## src/rtl/ff_step_controller.sv

```systemverilog
// Step sequencer for the flip-flop exerciser: synchronizes and debounces the step
// button, optionally free-runs auto steps, and routes each step as a one-cycle clock enable.
module ff_step_controller #(
    parameter int DEBOUNCE_CYCLES = 1_000_000,
    parameter int AUTO_DIV        = 50_000_000
) (
    input  logic       clk,
    input  logic       reset,
    input  logic       btn_raw,
    input  logic       auto_en,
    input  logic [1:0] target_sel,
    output logic       ce_d,
    output logic       ce_jk,
    output logic       ce_t,
    output logic [7:0] step_count,
    output logic [1:0] dbg_state
);

    localparam int CNT_W = $clog2(DEBOUNCE_CYCLES + 1);
    localparam int PRE_W = $clog2(AUTO_DIV);

    localparam logic [CNT_W-1:0] CNT_ZERO = CNT_W'(0);
    localparam logic [CNT_W-1:0] CNT_ONE  = CNT_W'(1);
    localparam logic [CNT_W-1:0] CNT_LAST = CNT_W'(DEBOUNCE_CYCLES - 1);
    localparam logic [PRE_W-1:0] PRE_ZERO = PRE_W'(0);
    localparam logic [PRE_W-1:0] PRE_ONE  = PRE_W'(1);
    localparam logic [PRE_W-1:0] PRE_LAST = PRE_W'(AUTO_DIV - 1);

    typedef enum logic [1:0] {
        ST_IDLE         = 2'd0,
        ST_PRESS_WAIT   = 2'd1,
        ST_HELD         = 2'd2,
        ST_RELEASE_WAIT = 2'd3
    } deb_state_e;

    typedef enum logic [1:0] {
        RR_D  = 2'd0,
        RR_JK = 2'd1,
        RR_T  = 2'd2
    } rr_e;

    logic             btn_meta_q, btn_meta_d;
    logic             btn_sync_q, btn_sync_d;
    logic             btn_s;
    deb_state_e       state_q, state_d;
    logic [CNT_W-1:0] cnt_q, cnt_d;
    logic             btn_step_q, btn_step_d;
    logic [PRE_W-1:0] presc_q, presc_d;
    logic             auto_wrap_q, auto_wrap_d;
    logic             auto_step_q, auto_step_d;
    rr_e              rr_q, rr_d;
    rr_e              dest_s;
    logic             step_s;
    logic             ce_d_q, ce_d_d;
    logic             ce_jk_q, ce_jk_d;
    logic             ce_t_q, ce_t_d;
    logic [7:0]       count_q, count_d;

    function automatic rr_e rr_advance(input rr_e cur);
        rr_e nxt;
        case (cur)
            RR_D:    nxt = RR_JK;
            RR_JK:   nxt = RR_T;
            RR_T:    nxt = RR_D;
            default: nxt = RR_D;
        endcase
        return nxt;
    endfunction

    // Two-stage synchronizer for the asynchronous button input.
    always_comb begin
        btn_meta_d = btn_raw;
        btn_sync_d = btn_meta_q;
    end

    assign btn_s = btn_sync_q;

    // Debounce FSM: a level must stay stable for DEBOUNCE_CYCLES samples to be accepted.
    always_comb begin
        state_d    = state_q;
        cnt_d      = cnt_q;
        btn_step_d = 1'b0;
        case (state_q)
            ST_IDLE: begin
                if (btn_s) begin
                    state_d = ST_PRESS_WAIT;
                    cnt_d   = CNT_ONE;
                end else begin
                    state_d = ST_IDLE;
                    cnt_d   = CNT_ZERO;
                end
            end
            ST_PRESS_WAIT: begin
                if (!btn_s) begin
                    state_d = ST_IDLE;
                    cnt_d   = CNT_ZERO;
                end else if (cnt_q == CNT_LAST) begin
                    state_d    = ST_HELD;
                    cnt_d      = CNT_ZERO;
                    btn_step_d = 1'b1;
                end else begin
                    cnt_d = cnt_q + CNT_ONE;
                end
            end
            ST_HELD: begin
                if (!btn_s) begin
                    state_d = ST_RELEASE_WAIT;
                    cnt_d   = CNT_ONE;
                end else begin
                    state_d = ST_HELD;
                    cnt_d   = CNT_ZERO;
                end
            end
            ST_RELEASE_WAIT: begin
                if (btn_s) begin
                    state_d = ST_HELD;
                    cnt_d   = CNT_ZERO;
                end else if (cnt_q == CNT_LAST) begin
                    state_d = ST_IDLE;
                    cnt_d   = CNT_ZERO;
                end else begin
                    cnt_d = cnt_q + CNT_ONE;
                end
            end
            default: begin
                state_d = ST_IDLE;
                cnt_d   = CNT_ZERO;
            end
        endcase
    end

    // Auto prescaler; the wrap pulse is retimed one cycle before it becomes a step.
    always_comb begin
        presc_d     = presc_q;
        auto_wrap_d = 1'b0;
        auto_step_d = auto_wrap_q;
        if (!auto_en) begin
            presc_d     = PRE_ZERO;
            auto_wrap_d = 1'b0;
        end else if (presc_q == PRE_LAST) begin
            presc_d     = PRE_ZERO;
            auto_wrap_d = 1'b1;
        end else begin
            presc_d     = presc_q + PRE_ONE;
            auto_wrap_d = 1'b0;
        end
    end

    // Step routing, round-robin pointer and step counter.
    always_comb begin
        step_s  = btn_step_q | auto_step_q;
        rr_d    = rr_q;
        count_d = count_q;
        ce_d_d  = 1'b0;
        ce_jk_d = 1'b0;
        ce_t_d  = 1'b0;
        case (target_sel)
            2'b00:   dest_s = RR_D;
            2'b01:   dest_s = RR_JK;
            2'b10:   dest_s = RR_T;
            2'b11:   dest_s = rr_q;
            default: dest_s = RR_D;
        endcase
        if (step_s) begin
            count_d = count_q + 8'd1;
            if (target_sel == 2'b11) begin
                rr_d = rr_advance(rr_q);
            end else begin
                rr_d = rr_q;
            end
            case (dest_s)
                RR_D:    ce_d_d  = 1'b1;
                RR_JK:   ce_jk_d = 1'b1;
                RR_T:    ce_t_d  = 1'b1;
                default: ce_d_d  = 1'b0;
            endcase
        end else begin
            count_d = count_q;
            rr_d    = rr_q;
        end
    end

    // State register; reset aborts any debounce or prescale count in progress.
    always_ff @(posedge clk) begin
        if (reset) begin
            btn_meta_q  <= 1'b0;
            btn_sync_q  <= 1'b0;
            state_q     <= ST_IDLE;
            cnt_q       <= CNT_ZERO;
            btn_step_q  <= 1'b0;
            presc_q     <= PRE_ZERO;
            auto_wrap_q <= 1'b0;
            auto_step_q <= 1'b0;
            rr_q        <= RR_D;
            ce_d_q      <= 1'b0;
            ce_jk_q     <= 1'b0;
            ce_t_q      <= 1'b0;
            count_q     <= 8'd0;
        end else begin
            btn_meta_q  <= btn_meta_d;
            btn_sync_q  <= btn_sync_d;
            state_q     <= state_d;
            cnt_q       <= cnt_d;
            btn_step_q  <= btn_step_d;
            presc_q     <= presc_d;
            auto_wrap_q <= auto_wrap_d;
            auto_step_q <= auto_step_d;
            rr_q        <= rr_d;
            ce_d_q      <= ce_d_d;
            ce_jk_q     <= ce_jk_d;
            ce_t_q      <= ce_t_d;
            count_q     <= count_d;
        end
    end

    assign ce_d       = ce_d_q;
    assign ce_jk      = ce_jk_q;
    assign ce_t       = ce_t_q;
    assign step_count = count_q;
    assign dbg_state  = state_q;

    ff_step_controller_chk u_chk (
        .clk        (clk),
        .reset      (reset),
        .ce_d       (ce_d_q),
        .ce_jk      (ce_jk_q),
        .ce_t       (ce_t_q),
        .step_count (count_q)
    );

endmodule

// Runtime properties of the step outputs: enables are mutually exclusive and
// every enable pulse is accompanied by exactly one counter increment.
module ff_step_controller_chk (
    input logic       clk,
    input logic       reset,
    input logic       ce_d,
    input logic       ce_jk,
    input logic       ce_t,
    input logic [7:0] step_count
);

    a_ce_onehot: assert property (@(posedge clk) disable iff (reset)
        $onehot0({ce_d, ce_jk, ce_t}));

    a_count_step: assert property (@(posedge clk) disable iff (reset)
        (ce_d | ce_jk | ce_t) |-> (step_count == ($past(step_count) + 8'd1)));

endmodule

```

## config.mk

```make
export PLATFORM = asap7
export DESIGN_NAME = ff_step_controller
export DESIGN_NICKNAME = d
export VERILOG_FILES = /design/src/rtl/ff_step_controller.sv
export SDC_FILE = /design/constraint.sdc
export NUM_CORES = 1
export LEC_CHECK = 0
export BUFFER_PORTS_ARGS = -buffer_cell BUFx2_ASAP7_75t_R
export CAP_MARGIN = 20
export CELL_PAD_IN_SITES_DETAIL_PLACEMENT = 1
export CELL_PAD_IN_SITES_GLOBAL_PLACEMENT = 2
export CORE_MARGIN = 1.2
export CORE_UTILIZATION = 35
export CORNER = WC
export DETAILED_ROUTE_END_ITERATION = 10
export GPL_TIMING_DRIVEN = 0
export PLACE_DENSITY = 0.73
export SLEW_MARGIN = 25
export SYNTH_ARGS = -nofsm -noshare
export SYNTH_HDL_FRONTEND = slang
export SYNTH_HIERARCHICAL = 1
export SYNTH_MINIMUM_KEEP_SIZE = 0
export SYNTH_SLANG_ARGS = --single-unit
```

## constraint.sdc

```tcl
# times in ps, capacitances in fF
create_clock -name clk -period 600 [get_ports clk]
set_input_delay 30 -clock clk [delete_from_list [all_inputs] [get_ports clk]]
set_output_delay 30 -clock clk [all_outputs]
set_load 2 [all_outputs]
```

==> qor.csv, run 1 <==
stage,metric,value,unit
pwr,Lkg Pwr,606,nW
synthesis,syn nets,306,
setup_path,Slowest cell on crit path,DFFHQNx1,
detailed_routing,Post-Route WL,627,um
die,die width,13.2,um
setup_path,Worst setup startpoint,presc_q[0],
outcome,status,"complete, no violations",
setup_path,critical path's largest stage delay,107,ps
synthesis,"flops & latches, synth",66,
setup_path,Crit path top cell by count,OR4x1,
flow_run,MaxCap Viol Count,0,
clock_network,CTS tree,built,
global_routing,global-route wire length before repair,1.09,mm
synthesis,Synth Warn #,32,
timing,Fin Setup TNS,0,ps
setup_path,startpoint types,flop,
setup_path,r2r worst-path depth,8,
timing,post-route setup slack,76.8,ps
layout,final net count,345,
layout,Multi-input gate area,19.5,um^2
layout,area delta synth->final,14.6,%
timing,final hold slack,5.52,ps
timing,Slew HR,70.7,%
setup_path,reg2reg start,presc_q[0],
layout,share of layout cells above drive strength 1,32.4,%
timing,Fmax,1.91,GHz
setup_path,Worst Setup End Kind,flop,
synthesis,Area contributors post-synth,"DFFHQNx1 (47%), AND3x1 (10%), NAND2x1 (6.4%)",
timing,Final min period,523,ps
clock_network,# clock sinks,66,
timing,RSZ-0062 raised after global routing,false,
synthesis,sequential share of the synthesized area,47.1,%
global_routing,global route overflow,0,
timing,fin crit share,87.2,%
clock_network,Root Buffer,BUFx4,
synthesis,Syn Inst Count,300,
timing,Setup Skew,5.50,ps
place,PortBufs,18,
detailed_routing,# DRC,0,
clock_network,Num CTS Buffers,9,
synthesis,"area leader, netlist",DFFHQNx1,
global_routing,vias in the first global route,2519,
detailed_routing,DRT iter0 DRCs,23,
setup_path,Worst Path Required,691,ps
die,die area,174,um^2
synthesis,synth unique cells,23,
synthesis,Mapped Area,40.9,um^2
layout,filler instances,687,
die,height of the die,13.2,um
pwr,Sw Share,20.4,%
die,row cnt,39,
clock_network,Clock Pin Slew Worst Setup and Hold Paths,32,ps
detailed_routing,antenna-violating nets left,0,
pwr,Seq pwr share,57.5,%
layout,ANT cells,0,
pwr,Clock Power Share,39.9,%
timing,Final Hold Viols,0,
pwr,Worst IR Drop VDD,1.34,mV
pwr,Combinational Power Share,2.7,%
detailed_routing,first-pass iteration count of the detailed router,3,
synthesis,mean post-synth cell area,0.136,um^2
die,IO Count,19,
clock_network,clock buffer depth,2,
setup_path,CP max FO,10,
detailed_routing,Via-to-Cell Ratio,6.07,
clock_network,CTS HTree Levels,3,
setup_path,WS Path Type,reg -> reg,
setup_path,critical-path cell list,"OR4x1, BUFx3, OR4x1, OR4x1, AND2x4, BUFx6f, OA211x2, BUFx3",
pwr,cell-internal power,0.142,mW
global_routing,pin count of the biggest net entering global routing,11,
global_routing,total track usage,4.70,%
detailed_routing,routed length per instance,1.49,um
layout,Reg area,19.2,um^2
die,Initial Util,36.1,%
place,gpl congestion,0.510,
timing,# setup viols final,0,
clock_network,Clock Latency Late Sink,89,ps
timing,Max Slew Vio Count,0,
synthesis,Yosys top cell area share,47.1,%
setup_path,Crit path arrival time,614,ps
pwr,Net Sw Power,0.0367,mW
timing,worst slew pin tran,93.9,ps
place,Place WS,74.8,ps
die,Core Area,113,um^2
place,HPWL Detailed,454,um
pwr,Power per Cell Area,3830,nW/um^2
worst_hold_path,hold crit path type,in -> reg,
worst_hold_path,Worst Hold Depth,3,
detailed_routing,via count,2557,
worst_hold_path,hold wc startpoint,auto_en,
[state kept, by name, indices dropped and copies added, names as in the netlist]
register     flops
btn_meta_q       1
cnt_q           20
ce_d             1
dbg_state        2
auto_step_q      1
rr_q             2
ce_jk            1
step_count       8
btn_step_q       1
btn_s            1
ce_t             1
presc_q         26
auto_step_d      1
[layout by cell type, fill, tap and decap left out, types with 2 or more instances in the layout]
cell type and n:
OR2x2 13, AND3x1 47, XNOR2x2 3, INVx1 23
XOR2x2 11, BUFx4 9, OA211x2 5, NOR2x1 5
AND2x2 16, BUFx10 2, BUFx2 41, NAND2x1 30
OAI21x1 15, OR4x1 12, AND4x1 2, OA21x2 5
OR3x1 21, OR5x1 7, AO21x1 2, BUFx3 2
DFFHQNx1 66
[what timing repair did]
action | CTS | global route
resized for setup | 0 | 0
setup buffers | 0 | 0
hold buffers | 10 | 0
hold endpoints to repair | 7 | 0
[per-stage QoR]
stage / area [um^2] / std cells / util [%] / power [mW]
6_report: 46.9 / 421 / 41.4 / 0.179
5_1_grt: 46.9 / 421 / 41.4 / 0.185
4_1_cts: 46.9 / 421 / 41.4 / 0.181
3_5_place_dp: 44.5 / 396 / 39.3 / 0.111
3_3_place_gp: 44.5 / 396 / 39.3 / 0.111
2_1_floorplan: 40.9 / 300 / - / 0.110
[cell usage after synthesis]
cell type  count
AND3x1        47
INVx1         23
NOR3x1         1
AO21x1         2
XNOR2x2        3
DFFHQNx1      66
OA21x2         5
BUFx6f         1
OR4x1         12
BUFx2         11
AND2x2        16
OR2x2         13
NAND2x1       30
AND4x1         2
NOR2x1         5
OA211x2        5
XOR2x2        11
BUFx3          2
OAI21x1       15
AND2x4         1
OR3x1         21
NAND3x1        1
OR5x1          7
[cells by family (layout without fill, tap and decap cells)]
logic type | after synthesis | count (layout) | share of synthesized area, %
AO/OA/AOI/OAI | 27 | 27 | 7.38
XOR/XNOR | 14 | 14 | 5.49
buffers and inverters | 37 | 80 | 5.20
flip-flops | 66 | 66 | 47.1
AND/OR/NAND/NOR | 156 | 156 | 34.9
[per-layer routing]
layer	routed length, um	GRT usage, %
M7	0	0
M6	0	0
M5	26	2.24
M4	28	1.70
M3	283	8.43
M2	288	10.8
[worst paths after layout]
path / endpoint / slack [ps]
max: presc_q[22] / 77
min: presc_q[5] / 6
max reg2reg: presc_q[22] / 77
min reg2reg: auto_step_q / 67
[power by group through the flow]
stage | Combinational (mW) | Sequential, mW | Clock [mW]
after floorplan | 0.00286 | 0.107 | 0
after global placement | 0.00409 | 0.107 | 0
after detailed placement | 0.00408 | 0.107 | 0
after CTS | 0.00487 | 0.103 | 0.0734
after global routing | 0.00510 | 0.103 | 0.0766
final | 0.00478 | 0.103 | 0.0715
[layout make-up]
type | instances | share of cell area (%)
inverter | 23 | 2.15
timing repair buffer | 28 | 4.35
clock inverter | 1 | 0.156
sequential | 66 | 41.1
tap | 78 | 4.85
buffer | 14 | 2.40
clock buffer | 14 | 3.39
multi-input combinational | 197 | 41.6
[worst max-delay path: cells and delay by family (launching register included)]
kind,cells,cell delay [ps]
flip-flops,1,107
AND/OR/NAND/NOR,4,261
AO/OA/AOI/OAI,1,57
buffers and inverters,3,98
(Power assumes the default switching activity.)
==> inputs of run 2 (changes only) <==
CORE_MARGIN = 1   (was 1.2)
PLACE_DENSITY = default   (was 0.73)
PLACE_DENSITY_LB_ADDON = 0.1   (was default)
==> run 2 against run 1 <==
  * Hold slack better by 10 ps
  * Clock-buffer cell count up 2
  * Routed wire length up 3.3%
  * Total power up 3.7%
  * Sequential cell count unchanged
  * Non-clock buffer count up 2
  * Setup slack worse by 10 ps
  * Register-to-register slack worse by 10 ps
  * Critical endpoint unchanged
  * Largest power group unchanged
==> qor.csv, run 2 (synthesized netlist as in run 1, its figures left out) <==
stage,metric,value,unit,change
global_routing,pin count of the biggest net entering global routing,11,,unchanged
place,gpl congestion,0.504,,was 0.510
layout,final net count,347,,was 345
timing,Fin Setup TNS,0,ps,unchanged
clock_network,Clock Pin Slew Worst Setup and Hold Paths,32,ps,about the same
timing,fin crit share,88.9,%,was 87.2%
detailed_routing,antenna-violating nets left,0,,unchanged
global_routing,vias in the first global route,2565,,was 2519
timing,Final Hold Viols,0,,unchanged
layout,"commonest non-fill, non-tap cell in the layout",DFFHQNx1,,unchanged
layout,"Core Util, Final",41.7,%,was 41.4%
setup_path,CP max FO,10,,unchanged
worst_hold_path,Worst Hold Depth,4,,was 3
setup_path,WS Path Type,reg -> reg,,unchanged
die,Core Area,113,um^2,unchanged
clock_network,clock buffer depth,2,,unchanged
global_routing,global route overflow,0,,unchanged
die,Initial Util,36.1,%,unchanged
timing,Slew HR,71.0,%,was 70.7%
detailed_routing,# DRC,0,,unchanged
setup_path,Crit path arrival time,619,ps,was 614 ps
timing,worst slew pin tran,92.7,ps,was 93.9 ps
clock_network,# clock sinks,66,,unchanged
die,row cnt,39,,unchanged
place,Placed Area,44.5,um^2,unchanged
clock_network,CTS tree,built,,unchanged
pwr,Tot Pwr,0.186,mW,was 0.179 mW
setup_path,r2r setup slk,67,ps,was 77 ps
pwr,Worst IR Drop VDD,1.79,mV,was 1.34 mV
detailed_routing,routed length per instance,1.53,um,was 1.49 um
place,HPWL Detailed,461,um,was 454 um
setup_path,startpoint types,flop,,unchanged
clock_network,CTS HTree Levels,3,,unchanged
layout,area delta synth->final,15.5,%,was 14.6%
timing,Fmax,1.87,GHz,was 1.91 GHz
worst_hold_path,hold crit path type,in -> reg,,unchanged
layout,highest-count cells in the layout ignoring fill and taps,"DFFHQNx1 (66), AND3x1 (47), BUFx2 (44)",,"was DFFHQNx1 (66), AND3x1 (47), BUFx2 (41)"
clock_network,Root Buffer,BUFx4,,unchanged
timing,Max Slew Vio Count,0,,unchanged
setup_path,r2r worst-path depth,8,,unchanged
detailed_routing,DRT iter0 DRCs,55,,was 23
timing,RSZ-0062 raised after global routing,false,,unchanged
global_routing,total track usage,5.38,%,was 4.70%
detailed_routing,Post-Route WL,648,um,was 627 um
layout,post-route design area,47.2,um^2,was 46.9 um^2
detailed_routing,via count,2532,,was 2557
die,height of the die,12.8,um,was 13.2 um
timing,Final min period,533,ps,was 523 ps
layout,Top reg by flops,presc_q,,unchanged
clock_network,Clock Latency Late Sink,91,ps,was 89 ps
place,PortBufs,18,,unchanged
layout,Largest register FFs,26,,unchanged
pwr,Lkg Pwr,613,nW,was 606 nW
die,die area,164,um^2,was 174 um^2
layout,share of layout cells above drive strength 1,32.9,%,was 32.4%
global_routing,global-route wire length before repair,1.13,mm,was 1.09 mm
die,die width,12.8,um,was 13.2 um
clock_network,# Post-CTS Setup Buffers,0,,unchanged
die,IO Count,19,,unchanged
clock_network,Num CTS Buffers,9,,unchanged
timing,# setup viols final,0,,unchanged
pwr,Power per Cell Area,3940,nW/um^2,was 3830 nW/um^2
flow_run,MaxCap Viol Count,0,,unchanged
setup_path,Worst Path Required,686,ps,was 691 ps
outcome,status,"complete, no violations",,unchanged
timing,final hold slack,15.9,ps,was 5.52 ps
detailed_routing,Via-to-Cell Ratio,5.97,,was 6.07
timing,Setup Skew,6.38,ps,was 5.50 ps
setup_path,Worst Setup End Kind,flop,,unchanged
detailed_routing,first-pass iteration count of the detailed router,4,,was 3
layout,ANT cells,0,,unchanged
-- run 2: changes by cell type in the layout (fill, tap and decap cells not counted) --
cell,previous run,this run
BUFx10,2,3
BUFx2,41,44
INVx3,1,0
-- run 2: layout make-up --
type,instances,area (um^2)
clock buffers,16,1.87
repair buffers,30,2.19
fillers,687,65.9
flip-flops and latches,66,19.2
multi-input cells,197,19.5
well taps,78,2.27
plain buffers,14,1.12
inverters,23,1.01
-- run 2: final timing paths --
kind | from | end
setup reg to reg | presc_q[0] | presc_q[22]
setup / recovery | presc_q[0] | presc_q[22]
hold / removal | target_sel[0] | ce_d
hold reg to reg | btn_meta_q | btn_s
-- run 2: repair_timing --
action / 4_1_cts / 5_1_grt
gates resized for setup: 0 / 0
endpoints found under the setup margin: 0 / 0
hold endpoints to repair: 9 / 0
hold buffers: 12 / 0
-- run 2: routing by layer --
metal,vias up,GRT usage [%],wire [um]
M7,-,0,0
M6,0,0,0
M5,0,2.88,25
M4,23,1.99,23
M3,46,9.62,299
M2,1364,12.1,300
M1,1099,-,-
-- run 2: power by group --
part           switching, mW  internal [mW]
logic                0.00212        0.00234
registers           0.000412          0.103
clock network         0.0346         0.0435
total                 0.0371          0.148
-- run 2: critical path, stage by stage, from the launching register on --
cell and delay [ps]:
DFFHQNx1 107, OR4x1 64, BUFx3 40, OR4x1 73, OR4x1 83, AND2x4 43, BUFx6f 31, OA211x2 57
BUFx3 28
-- run 2: per-stage QoR --
stage	cells	setup WS (ps)
after floorplan	300	99.3
final	424	66.7
after detailed placement	396	70.5
after CTS	424	63.0
after global routing	424	47.6
after global placement	396	74.0
==> inputs of run 3 (changes only) <==
RECOVER_POWER = 100   (was default)
==> run 3 against run 2 <==
  * Combinational power hardly changed
  * Final cell count unchanged
  * Sequential cell count unchanged
  * Largest cell class unchanged
==> qor.csv, run 3 (synthesized netlist as in run 1, its figures left out) <==
stage,metric,value,unit,change
setup_path,CP max FO,10,,unchanged
layout,share of layout cells above drive strength 1,32.9,%,unchanged
place,gpl congestion,0.504,,unchanged
die,Initial Util,36.1,%,unchanged
clock_network,Num CTS Buffers,9,,unchanged
setup_path,critical-path cell list,"OR4x1, BUFx2, OR4x1, OR4x1, AND2x4, BUFx6f, OA211x2, BUFx2",,"was OR4x1, BUFx3, OR4x1, OR4x1, AND2x4, BUFx6f, OA211x2, BUFx3"
pwr,Power per Cell Area,3940,nW/um^2,about the same
detailed_routing,routed length per instance,1.53,um,unchanged
layout,highest-count cells in the layout ignoring fill and taps,"DFFHQNx1 (66), AND3x1 (47), BUFx2 (46)",,"was DFFHQNx1 (66), AND3x1 (47), BUFx2 (44)"
clock_network,# clock sinks,66,,unchanged
global_routing,global route overflow,0,,unchanged
timing,Fin Setup TNS,0,ps,unchanged
setup_path,Slowest cell on crit path,DFFHQNx1,,unchanged
pwr,Worst IR Drop VDD,1.79,mV,about the same
timing,Setup Skew,6.37,ps,was 6.38 ps
detailed_routing,Post-Route WL,648,um,unchanged
clock_network,# Post-CTS Setup Buffers,0,,unchanged
timing,Final Hold Viols,0,,unchanged
die,height of the die,12.8,um,unchanged
timing,fin crit share,90.4,%,was 88.9%
detailed_routing,DRT iter0 DRCs,55,,unchanged
worst_hold_path,hold crit path type,in -> reg,,unchanged
global_routing,pin count of the biggest net entering global routing,11,,unchanged
timing,Fmax,1.84,GHz,was 1.87 GHz
timing,Max Slew Vio Count,0,,unchanged
timing,# setup viols final,0,,unchanged
timing,Final min period,542,ps,was 533 ps
layout,Multi-input gate area,19.5,um^2,unchanged
setup_path,Crit path top cell by count,OR4x1,,unchanged
flow_run,MaxCap Viol Count,0,,unchanged
place,PortBufs,18,,unchanged
setup_path,CP Buf/Inv Count,3,,unchanged
setup_path,Crit path max-delay family,simple AND/OR/NAND/NOR gates,,unchanged
pwr,Tot Pwr,0.186,mW,unchanged
layout,ANT cells,0,,unchanged
layout,filler instances,686,,was 687
layout,area delta synth->final,15.4,%,was 15.5%
layout,Largest register FFs,26,,unchanged
outcome,status,"complete, no violations",,unchanged
detailed_routing,antenna-violating nets left,0,,unchanged
die,IO Count,19,,unchanged
clock_network,CTS HTree Levels,3,,unchanged
global_routing,vias in the first global route,2565,,unchanged
detailed_routing,# DRC,0,,unchanged
detailed_routing,via count,2532,,unchanged
pwr,Lkg Pwr,611,nW,was 613 nW
global_routing,total track usage,5.38,%,unchanged
layout,"commonest non-fill, non-tap cell in the layout",DFFHQNx1,,unchanged
clock_network,clock buffer depth,2,,unchanged
die,Core Area,113,um^2,unchanged
setup_path,startpoint types,flop,,unchanged
timing,Slew HR,71.0,%,unchanged
setup_path,Worst Path Required,686,ps,about the same
clock_network,Clock Latency Late Sink,91,ps,about the same
clock_network,CTS tree,built,,unchanged
clock_network,Clock Pin Slew Worst Setup and Hold Paths,32,ps,about the same
setup_path,critical path's largest stage delay,107,ps,about the same
setup_path,Crit path arrival time,628,ps,was 619 ps
timing,worst slew pin tran,92.7,ps,unchanged
layout,final net count,347,,unchanged
timing,RSZ-0062 raised after global routing,false,,unchanged
layout,Reg area,19.2,um^2,unchanged
setup_path,Worst Setup End Kind,flop,,unchanged
die,die area,164,um^2,unchanged
global_routing,global-route wire length before repair,1.13,mm,unchanged
clock_network,Root Buffer,BUFx4,,unchanged
detailed_routing,Via-to-Cell Ratio,5.97,,unchanged
place,HPWL Detailed,461,um,unchanged
detailed_routing,first-pass iteration count of the detailed router,4,,unchanged
setup_path,WS Path Type,reg -> reg,,unchanged
die,die width,12.8,um,unchanged
die,row cnt,39,,unchanged
layout,Top reg by flops,presc_q,,unchanged
run 3: final cells by class:
| cell class | count | area share, % |
|---|---|---|
| plain buffers | 14 | 2.32 |
| well taps | 78 | 4.82 |
| multi-input cells | 197 | 41.4 |
| clock buffers | 16 | 3.95 |
| repair buffers | 30 | 4.63 |
| inverters | 23 | 2.13 |
| flip-flops and latches | 66 | 40.8 |
run 3: through the flow:
stage | util, % | setup slack (ps) | cells | cell area (um^2) | hold slack (ps)
final | 41.7 | 57.5 | 424 | 47.2 | 15.9
after global routing | 41.7 | 37.9 | 424 | 47.2 | 8.47
after CTS | 41.7 | 63.0 | 424 | 47.2 | 10.4
after detailed placement | 39.3 | 70.5 | 396 | 44.5 | 56.8
after global placement | 39.3 | 74.0 | 396 | 44.5 | 57.0
after floorplan | - | 99.3 | 300 | 40.9 | 22.8
run 3: worst reg2reg max path: stages, from the launching register on:
cell and delay [ps]:
DFFHQNx1 107, OR4x1 64, BUFx2 47, OR4x1 75, OR4x1 84, AND2x4 43, BUFx6f 32, OA211x2 58
BUFx2 30
run 3: what timing repair did:
item,4_1_cts,5_1_grt
hold buffers,12,0
endpoints found under the hold margin,9,0
resized for setup,0,0
run 3: path summary, 6_finish.rpt:
| kind | startpoint | to | slack, ps | cells after the start |
|---|---|---|---|---|
| worst min-delay path | target_sel[0] | ce_d | 16 | 4 |
| worst max-delay path | presc_q[0] | presc_q[22] | 58 | 8 |
| worst max register to register | presc_q[0] | presc_q[22] | 58 | 8 |
| worst min register to register | btn_meta_q | btn_s | 72 | 1 |
run 3: report_power, final:
part	internal, mW	total [mW]	switching [mW]
registers	0.103	0.103	0.000412
clock network	0.0435	0.0781	0.0346
logic	0.00234	0.00487	0.00212
run 3: per-layer routing:
| layer | vias up | track usage [%] | routed length, um |
|---|---|---|---|
| M1 | 1099 | - | - |
| M2 | 1364 | 12.1 | 300 |
| M3 | 46 | 9.62 | 299 |
| M4 | 23 | 1.99 | 23 |
| M5 | 0 | 2.88 | 25 |
| M6 | 0 | 0 | 0 |
| M7 | - | 0 | 0 |
